$ cat src/rtl/vec_mem_responder.sv
// vec_mem_responder: turns one vector load/store request into NUM_ELEM
// sequential scalar accesses on a single-port RAM, then returns the assembled
// vector (load) or a completion (store) on a valid/ready response channel.
// Optional feature macro: VEC_MEM_STRIDE_EN adds req_stride (element k is at
// base + k*stride); without it the stride is fixed at 1.
module vec_mem_responder #(
    parameter int ELEM_W   = 16,
    parameter int NUM_ELEM = 16,
    parameter int ADDR_W   = 19,
    parameter int RD_LAT   = 1
) (
    input  logic                         clk,
    input  logic                         rst,
    input  logic                         req_valid,
    output logic                         req_ready,
    input  logic                         req_write,
    input  logic [ADDR_W-1:0]            req_addr,
`ifdef VEC_MEM_STRIDE_EN
    input  logic [ADDR_W-1:0]            req_stride,
`endif
    input  logic [NUM_ELEM*ELEM_W-1:0]   req_wdata,
    output logic                         rsp_valid,
    input  logic                         rsp_ready,
    output logic                         rsp_write,
    output logic [NUM_ELEM*ELEM_W-1:0]   rsp_rdata,
    output logic [ADDR_W-1:0]            ram_addr,
    output logic [ELEM_W-1:0]            ram_wdata,
    output logic                         ram_wren,
    input  logic [ELEM_W-1:0]            ram_q,
    output logic                         busy
);

    localparam int CNT_W = (NUM_ELEM > 1) ? $clog2(NUM_ELEM) : 1;
    localparam logic [CNT_W-1:0] LAST = CNT_W'(NUM_ELEM - 1);

    typedef enum logic [1:0] {IDLE, ISSUE, DRAIN, RESP} state_t;

    state_t                           state, state_nxt;
    logic                             wr_q;
    logic [NUM_ELEM-1:0][ELEM_W-1:0]  wdata_q;
    logic [NUM_ELEM-1:0][ELEM_W-1:0]  acc;
    logic [CNT_W-1:0]                 cnt;
    logic [RD_LAT-1:0]                rd_vld;
    logic [RD_LAT-1:0][CNT_W-1:0]     rd_idx;
    logic [ADDR_W-1:0]                stride_q;

    logic accept, issue_last, cap, cap_last;

    assign accept     = req_valid && req_ready;
    assign issue_last = (state == ISSUE) && (cnt == LAST);
    // The oldest stage of the read tracker lines up with valid ram_q.
    assign cap        = rd_vld[RD_LAT-1];
    assign cap_last   = cap && (rd_idx[RD_LAT-1] == LAST);

`ifdef VEC_MEM_STRIDE_EN
    // Stride is latched with the rest of the request so it cannot change mid-op.
    always_ff @(posedge clk) begin
        if (rst)         stride_q <= '0;
        else if (accept) stride_q <= req_stride;
    end
`else
    assign stride_q = ADDR_W'(1);
`endif

    // State register.
    always_ff @(posedge clk) begin
        if (rst) state <= IDLE;
        else     state <= state_nxt;
    end

    // Next-state: stores skip DRAIN since nothing is outstanding.
    always_comb begin
        state_nxt = state;
        case (state)
            IDLE:    if (accept)     state_nxt = ISSUE;
            ISSUE:   if (issue_last) state_nxt = wr_q ? RESP : DRAIN;
            DRAIN:   if (cap_last)   state_nxt = RESP;
            RESP:    if (rsp_ready)  state_nxt = IDLE;
            default:                 state_nxt = IDLE;
        endcase
    end

    // Request latch, RAM address/data sequencing, read tracking and capture.
    always_ff @(posedge clk) begin
        if (rst) begin
            wr_q      <= 1'b0;
            wdata_q   <= '0;
            acc       <= '0;
            cnt       <= '0;
            ram_addr  <= '0;
            ram_wdata <= '0;
            ram_wren  <= 1'b0;
            rd_vld    <= '0;
            rd_idx    <= '0;
        end else begin
            if (accept) begin
                // Element 0 goes out in the cycle right after the accept.
                wr_q      <= req_write;
                wdata_q   <= req_wdata;
                acc       <= '0;
                cnt       <= '0;
                ram_addr  <= req_addr;
                ram_wdata <= req_wdata[ELEM_W-1:0];
                ram_wren  <= req_write;
            end else if (issue_last) begin
                ram_wren  <= 1'b0;
            end else if (state == ISSUE) begin
                cnt       <= cnt + CNT_W'(1);
                ram_addr  <= ram_addr + stride_q;
                ram_wdata <= wdata_q[cnt + CNT_W'(1)];
            end

            for (int i = RD_LAT - 1; i > 0; i--) begin
                rd_vld[i] <= rd_vld[i-1];
                rd_idx[i] <= rd_idx[i-1];
            end
            rd_vld[0] <= (state == ISSUE) && !wr_q;
            rd_idx[0] <= cnt;

            if (cap) acc[rd_idx[RD_LAT-1]] <= ram_q;
        end
    end

    assign req_ready = (state == IDLE) && !rst;
    assign rsp_valid = (state == RESP);
    assign rsp_write = (state == RESP) && wr_q;
    assign rsp_rdata = acc;
    assign busy      = (state != IDLE);

endmodule

$ cat config.mk
export PLATFORM = asap7
export DESIGN_NAME = vec_mem_responder
export DESIGN_NICKNAME = d
export VERILOG_FILES = /design/src/rtl/vec_mem_responder.sv
export SDC_FILE = /design/constraint.sdc
export NUM_CORES = 1
export LEC_CHECK = 0
export ABC_CLOCK_PERIOD_IN_PS = 300
export BUFFER_PORTS_ARGS = -buffer_cell BUFx2_ASAP7_75t_R
export CORE_MARGIN = 1
export CORE_UTILIZATION = 27
export CORNER = TC
export DETAILED_ROUTE_END_ITERATION = 8
export PLACE_DENSITY_LB_ADDON = 0.08
export SYNTH_ARGS = -nofsm -noshare
export SYNTH_HDL_FRONTEND = slang
export SYNTH_SLANG_ARGS = --single-unit
$ cat constraint.sdc
# times in ps, capacitances in fF
create_clock -name clk -period 300 [get_ports clk]
set_input_delay 15 -clock clk [delete_from_list [all_inputs] [get_ports clk]]
set_output_delay 15 -clock clk [all_outputs]
set_load 10 [all_outputs]
==> results of run 1 <==
## sequential cells by signal (all words and copies together), names as in the netlist
signal and flops:
rsp_rdata 256, wdata_q 256, ram_addr 19, ram_wdata 16
cnt 4, rd_idx 4, state 2, cap 1
ram_wren 1, wr_q 1
## logic make-up after synthesis
kind of cell / count (synthesis)
compound gates: 840
simple gates: 710
buf+inv: 668
flops: 560
xor+xnor: 11
## metrics by stage
step           instance area (um^2)  utilization  setup TNS, ps
2_1_floorplan                   366            -              0
3_3_place_gp                    413        0.305           -224
3_5_place_dp                    413        0.305           -271
4_1_cts                         483        0.358           -976
5_1_grt                         521        0.386           -876
6_report                        521        0.386           -214
## worst paths after layout
| check | startpoint | to | slack (ps) | cells past startpoint |
|---|---|---|---|---|
| setup / recovery | cnt[1] | ram_wdata[8] | -17 | 7 |
| hold reg to reg | wr_q | cap | 65 | 1 |
| hold / removal | req_wdata[111] | wdata_q[111] | 7 | 5 |
| setup reg to reg | cnt[1] | ram_wdata[8] | -17 | 7 |
## area by class of cell
type,count,area share
clock buffers,59,0.0291
flip-flops and latches,560,0.314
inverters,415,0.0350
well taps,341,0.0191
multi-input cells,1564,0.322
clock inverters,6,0.00126
repair buffers,1859,0.280
## worst max-delay path, delay by kind of cell, from the launching register on
kind                      cells  cell delay [ps]
AOI/OAI and AO/OA             3              104
xor gates and xnor gates      1               46
DFF                           1               72
buffers and inverters         2               53
and+or+nand+nor               1               21
## metal layers
layer / track usage / up-vias
M5: 0.0206 / 4
M4: 0.0272 / 367
M6: 0 / 4
M1: - / 12700
M3: 0.203 / 1966
M2: 0.239 / 18400
M7: 0.000839 / -
## power by group through the flow
stage	clock network (mW)	logic, mW	registers, mW
after floorplan	0	0.559	2.48
after global placement	0	0.763	2.49
after detailed placement	0	0.763	2.49
after CTS	1.95	0.940	2.42
after global routing	2.02	1.12	2.41
final	1.93	1.07	2.41
## synth_stat cells, drive strengths merged
cell type | n | area (um^2)
OA211 | 305 | 35.6
AND3 | 20 | 1.75
AOI22 | 10 | 1.46
AND2 | 224 | 19.7
AO221 | 23 | 3.35
NAND3 | 3 | 0.481
OR2 | 10 | 0.875
OR5 | 4 | 0.467
OAI22 | 45 | 6.56
AOI211 | 1 | 0.175
AO211 | 1 | 0.233
OA22 | 8 | 1.17
DFFHQN | 560 | 163
OAI21 | 8 | 0.933
OR4 | 9 | 0.933
AND5 | 5 | 0.583
AO21 | 112 | 9.80
NOR3 | 3 | 0.481
OA31 | 9 | 1.97
XNOR2 | 11 | 1.76
AND4 | 21 | 2.14
INV | 415 | 18.2
AOI221 | 9 | 1.84
AO22 | 197 | 25.9
OA21 | 88 | 8.98
NAND2 | 278 | 24.5
AOI21 | 6 | 0.700
AO32 | 18 | 2.10
BUF | 253 | 18.9
OR3 | 42 | 3.67
NOR2 | 91 | 7.96
## repair_timing
| item | CTS | global route |
|---|---|---|
| setup buffers | 3 | 21 |
| pin swaps | 21 | 43 |
| gates cloned | 4 | 15 |
| endpoints found under the hold margin | 510 | 259 |
| resized for setup | 22 | 110 |
| hold buffers | 730 | 419 |
| setup endpoints to repair | 155 | 352 |
==> results.tsv, run 1 <==
metric	value	unit
wl	13900	um
p_per_area	10400	nW/um^2
wl_per_cell	2.88	um
clock_power_share	0.356	
critPathRequiredTime	387	ps
cp-end-kind	flop	
max_stage_delay	72	ps
synth_comb_area_leader	compound AO/OA/AOI/OAI gates	
fmax	3160	MHz
drt-m2-wl	5630	um
dp_cells	3572	
yosysSeqAreaShare	0.446	
route.m3.wl	6650	um
rsz0062_at_grt	true	
comb_power_share	0.198	
grt_pass1_wl	18500	um
synth_xor_xnor_area_share	0.00482	
area_growth	42.2	%
cp_max_fo	7	
p_leak	523	nW
hold_viol	0	
htree_levels	2	
numCtsBuffers	36	
seqCellArea	163	um^2
rows	136	
cp_cell_sequence	BUFx6f, NOR2x2, BUFx3, XNOR2x2, AO221x1, OA211x2, OA31x2	
die_w	38.8	um
critPathArrivalTime	403	ps
sw_frac_of_total	0.265	
ys_warn_count	1	
gp_congestion	0.589	
first_iter_violations	581	
worst_pin_slew	349	ps
skew	10.9	ps
yosys.area_share.simple	0.173	
status	finished, violations left	
drive_gt1_frac	0.584	
synth.avg_cell_area	0.131	um^2
final_cell_mix	BUFx2 (1692), DFFHQNx1 (558), INVx1 (412), OA211x2 (305), NAND2x1 (266)	
pre_cts_ws	-20.8	ps
peakVddDrop	4.02	mV
switchingPower	1.44	mW
track_usage	0.101	
finalHoldWorstSlack	7.18	ps
final_net_count	4732	
final_common_cell	BUFx2	
syn_inst	2789	
wl_m4	1150	um
clkLatencyLatePin	100	ps
setup_ws	-16.9	ps
die-area	1510	um^2
synth_area	366	um^2
worst_setup_path_start_kind	flop	
grt_start_max_net_pins	194	
antenna_cells	0	
violations	max-slew violations, negative setup slack	
die_h	38.8	um
seqPwrFrac	0.446	
path_clk_slew	18	ps
internal-power	3.98	mW
synth.distinct_cells	37	
cts_tree	done	
ios	592	
ys_ff_latch	560	
hold_class	primary input to flop	
grt_pass1_vias	28500	
dr_total_vias	33400	
maxUsedRoutingLayer	M7	
slew_viol_final	42	
cp_slowest_cell	DFFHQNx3	
instances_no_fill	4804	
cts_root_buffer	BUFx8	
multi_input_area	168	um^2
drv_cap	0	
slew_headroom	-0.0915	
drc	0	
synth_nets	3085	
clock_path_buffers	3	
setup_viol	28	
core	1350	um^2
initial_core_util	0.271	
synth_compound_area_frac	0.275	
p_total	5.41	mW
finalCriticalPeriod	317	ps
cts.sinks	560	
antenna_left	0	
routed_via_density	6.96	
synth_fa_ha_area_frac	0	
firstDrtPassIters	4	
post-route-period-util	1.06	
hpwl	9460	um
overflow	0	
io_buffers	591	
worstSetupPathType	flop to flop	
fill_cells	6536	
Power figures use the tool's default switching activity.
==> run 2, diff against run 1 <==
Settings changed: ABC_CLOCK_PERIOD_IN_PS 300 to 400, CTS_CLUSTER_SIZE set to 40, PLACE_DENSITY_LB_ADDON 0.08 to unset.
Clock period 300 ps to 400 ps, I/O delays scaled along.
==> results.tsv, run 2 (synthesized netlist as in run 1, its figures left out) <==
metric	value	unit	change
cts.sinks	560		unchanged
htree_levels	2		unchanged
overflow	0		unchanged
cp-end-kind	flop		unchanged
max_stage_delay	87	ps	was 72 ps
wl	13200	um	was 13900 um
cp_slowest_cell	BUFx24		was DFFHQNx3
gp_congestion	0.596		was 0.589
wl_per_cell	2.88	um	about the same
antenna_cells	0		unchanged
cts_root_buffer	BUFx8		unchanged
p_total	3.98	mW	was 5.41 mW
p_per_area	8000	nW/um^2	was 10400 nW/um^2
status	finished, final reports clean		was finished, violations left
grt_pass1_wl	17800	um	was 18500 um
rsz0062_at_grt	false		was true
path_clk_slew	16	ps	was 18 ps
finalCriticalPeriod	399	ps	
worstSetupPathType	primary input to flop		was flop to flop
dr_total_vias	32900		was 33400
drc	0		unchanged
initial_core_util	0.271		unchanged
antenna_left	0		unchanged
hold_class	primary input to flop		unchanged
critPathArrivalTime	489	ps	was 403 ps
skew	11.7	ps	was 10.9 ps
hold_viol	0		unchanged
placed_cell_area	406	um^2	was 413 um^2
clkLatencyLatePin	99	ps	was 100 ps
firstDrtPassIters	4		unchanged
grt_pass1_vias	27500		was 28500
cts_tree	done		unchanged
final_cell_mix	BUFx2 (1600), DFFHQNx1 (558), INVx1 (412), OA211x2 (305), NAND2x1 (275)		was BUFx2 (1692), DFFHQNx1 (558), INVx1 (412), OA211x2 (305), NAND2x1 (266)
io_buffers	591		unchanged
ios	592		unchanged
clock_path_buffers	3		unchanged
setup_viol	0		was 28
slew_viol_final	0		was 42
post-route-period-util	0.998		
track_usage	0.0964		was 0.101
final_net_count	4520		was 4732
die-area	1510	um^2	unchanged
fill_cells	5980		was 6536
finalSetupTns	0	ps	was -214 ps
critPathRequiredTime	489	ps	was 387 ps
first_iter_violations	904		was 581
cts_setup_buffers	0		was 3
fin_util	0.369		was 0.386
die_h	38.8	um	unchanged
worst_setup_path_start_kind	primary input		was flop
drive_gt1_frac	0.560		was 0.584
rows	136		unchanged
fmax	2510	MHz	
cp_max_fo	125		was 7
drv_cap	0		unchanged
cp_cell_sequence	BUFx2, BUFx4, BUFx2, INVx4, BUFx24, BUFx24, BUFx24, OA211x2, BUFx2		was BUFx6f, NOR2x2, BUFx3, XNOR2x2, AO221x1, OA211x2, OA31x2
area_growth	35.9	%	was 42.2%
slew_headroom	0.0147		was -0.0915
grt_start_max_net_pins	322		was 194
numCtsBuffers	35		was 36
routed_via_density	7.16		was 6.96
die_w	38.8	um	unchanged
post-route-cell-area	498	um^2	was 521 um^2
worst_pin_slew	315	ps	was 349 ps
hpwl	8960	um	was 9460 um
final_common_cell	BUFx2		unchanged
peakVddDrop	3.76	mV	was 4.02 mV
core	1350	um^2	unchanged
finalHoldWorstSlack	5.02	ps	was 7.18 ps
p_leak	486	nW	was 523 nW
==> run 2: cell count changes in the layout (fill, tap and decap cells not counted), moves of 5 or more <==
cell	change
BUFx6f	-32
NAND2x2	-9
BUFx2	-92
BUFx10	-5
BUFx3	-61
NAND2x1	+9
BUFx4f	-7
BUFx12f	-17
==> run 2: path summary, 6_finish.rpt <==
path / slack (ps) / from / cells past startpoint / endpoint
worst max-delay path: 0.9 / rst / 9 / wdata_q[95]
worst max register to register: 15 / state[0] / 6 / wdata_q[169]
worst min-delay path: 5 / req_wdata[1] / 5 / wdata_q[1]
worst min register to register: 56 / wdata_q[10] / 1 / wdata_q[10]
==> run 2: critical path: cells and delay by family <==
kind	cells	cell delay, ps
AO/OA/AOI/OAI	1	78
buffers and inverters	8	247
==> run 2: metal layers <==
layer  up-vias  routed length, um  GRT usage
M7           -                  0          0
M6           0                  0          0
M5           4                415     0.0200
M4         350               1680     0.0384
M3        2502               6170      0.186
M2       17800               4930      0.227
M1       12300                  -          -
==> run 2: area by class of cell <==
cell class                 count  area, um^2  share of cell area
clock buffer                  51        14.0              0.0282
clock inverter                12        2.67             0.00536
inverter                     415        18.2              0.0366
multi-input combinational   1561         166               0.334
sequential                   560         163               0.328
tap                          341        9.94              0.0200
timing repair buffer        1651         123               0.248
==> run 2: where the power goes <==
group          switching (mW)  leakage [nW]  internal (mW)  total [mW]
clock                   0.662          23.8          0.762        1.42
combinational           0.370           338          0.372       0.742
sequential             0.0494           124           1.76        1.81
==> run 2: repair_timing <==
item / 4_1_cts / 5_1_grt
endpoints found under the setup margin: 0 / 45
hold endpoints to repair: 435 / 280
resized for setup: 0 / 3
hold buffers: 719 / 287
==> run 2: metrics by stage <==
step	instances	setup slack [ps]
after CTS	4301	9.19
final	4591	0.866
after floorplan	2789	105
after detailed placement	3519	40.3
after global placement	3519	47.9
after global routing	4591	4.17
==> run 3, diff against run 2 <==
Settings changed: CAP_MARGIN set to 40, SETUP_SLACK_MARGIN set to 30.0.
==> results.tsv, run 3 (synthesized netlist as in run 1, its figures left out) <==
metric	value	unit	change
status	finished, violations left		was finished, final reports clean
violations	max-slew violations, negative setup slack		
skew	11.4	ps	was 11.7 ps
hold_viol	0		unchanged
die_w	38.8	um	unchanged
clkLatencyLatePin	100	ps	was 99 ps
routed_via_density	7.16		about the same
grt_start_max_net_pins	322		unchanged
htree_levels	2		unchanged
post-route-period-util	1.03		was 0.998
route.m3.wl	6170	um	about the same
worst_setup_path_start_kind	primary input		unchanged
cts_tree	done		unchanged
track_usage	0.0964		about the same
finalCriticalPeriod	413	ps	was 399 ps
worstSetupPathType	primary input to flop		unchanged
critPathArrivalTime	503	ps	was 489 ps
rrSetupSlack	33	ps	was 15 ps
p_leak	486	nW	about the same
io_buffers	591		unchanged
ios	592		unchanged
drt-m2-wl	4970	um	was 4930 um
die_h	38.8	um	unchanged
numCtsBuffers	35		unchanged
path_clk_slew	16	ps	about the same
final_cell_mix	BUFx2 (1599), DFFHQNx1 (557), INVx1 (412), OA211x2 (305), NAND2x1 (275)		was BUFx2 (1600), DFFHQNx1 (558), INVx1 (412), OA211x2 (305), NAND2x1 (275)
rows	136		unchanged
fmax	2420	MHz	was 2510 MHz
peakVddDrop	4.17	mV	was 3.76 mV
p_per_area	8000	nW/um^2	about the same
antenna_cells	0		unchanged
instances_no_fill	4590		was 4591
drc	0		unchanged
antenna_left	0		unchanged
setup_viol	63		was 0
finalHoldWorstSlack	4.96	ps	was 5.02 ps
final_net_count	4519		was 4520
setup_ws	-13.4	ps	was 0.866 ps
cts.sinks	560		unchanged
dp_cells	3519		unchanged
slew_headroom	-0.0920		was 0.0147
grt_pass1_vias	27500		about the same
drv_cap	0		unchanged
initial_core_util	0.271		unchanged
core	1350	um^2	unchanged
worst_pin_slew	349	ps	was 315 ps
gp_congestion	0.596		unchanged
critPathRequiredTime	490	ps	was 489 ps
cp_max_fo	125		unchanged
firstDrtPassIters	4		unchanged
cts_root_buffer	BUFx8		unchanged
wl	13200	um	about the same
cp-end-kind	flop		unchanged
die-area	1510	um^2	unchanged
overflow	0		unchanged
grt_pass1_wl	17800	um	about the same
pre_cts_ws	40.3	ps	unchanged
clock_path_buffers	3		unchanged
slew_viol_final	38		was 0
dr_total_vias	32900		about the same
wl_m4	1630	um	was 1680 um
first_iter_violations	909		was 904
hpwl	8960	um	unchanged
area_growth	35.9	%	about the same
hold_class	primary input to flop		unchanged
rsz0062_at_grt	false		unchanged
cts_setup_buffers	0		unchanged
wl_per_cell	2.87	um	was 2.88 um
final_common_cell	BUFx2		unchanged
drive_gt1_frac	0.560		about the same
p_total	3.98	mW	about the same
run 3: cell types whose count changed in the layout (fill, tap and decap cells not counted):
| cell | delta |
|---|---|
| AND3x1 | -1 |
| AND3x2 | +1 |
| BUFx2 | -1 |
| BUFx3 | -1 |
| BUFx4 | +1 |
| DFFHQNx1 | -1 |
| DFFHQNx2 | +1 |
run 3: final cells by class:
type | count | area [um^2]
inverter | 415 | 18.2
tap | 341 | 9.94
timing repair buffer | 1650 | 123
clock inverter | 12 | 2.67
multi-input combinational | 1561 | 166
clock buffer | 51 | 14.0
sequential | 560 | 163
fill | 5976 | 853
run 3: worst max-delay path: stages:
cell	delay [ps]
BUFx2	16
BUFx4	25
BUFx2	22
INVx4	15
BUFx24	33
BUFx24	28
BUFx24	92
OA211x2	77
BUFx2	22
run 3: timing repair:
action	in CTS	in global routing
gates resized for setup	1	5
endpoints found under the setup margin	6	262
pin swaps	0	25
cloned	0	1
endpoints found under the hold margin	435	280
hold buffers	717	288
run 3: final timing paths:
path	startpoint	endpoint	cells past startpoint
worst max-delay path	rst	wdata_q[95]	9
worst min register to register	wdata_q[10]	wdata_q[10]	1
worst min-delay path	req_wdata[1]	wdata_q[1]	5
worst max register to register	state[0]	wdata_q[169]	6
run 3: power breakdown:
group | internal, mW | switching (mW)
Clock | 0.762 | 0.662
Sequential | 1.76 | 0.0493
Combinational | 0.372 | 0.370
Total | 2.90 | 1.08
run 3: through the flow:
step                      instance area [um^2]  TNS, ps  utilization
final                                      498     -379        0.369
after detailed placement                   406        0        0.301
after global placement                     406        0        0.301
after CTS                                  475        0        0.352
after floorplan                            366        0            -
after global routing                       498        0        0.369
run 3: metal layers:
metal / share of wire / GRT usage
M2: 0.38 / 0.227
M3: 0.47 / 0.186
M4: 0.12 / 0.0384
M5: 0.032 / 0.0200
M6: 0 / 0
M7: 0 / 0
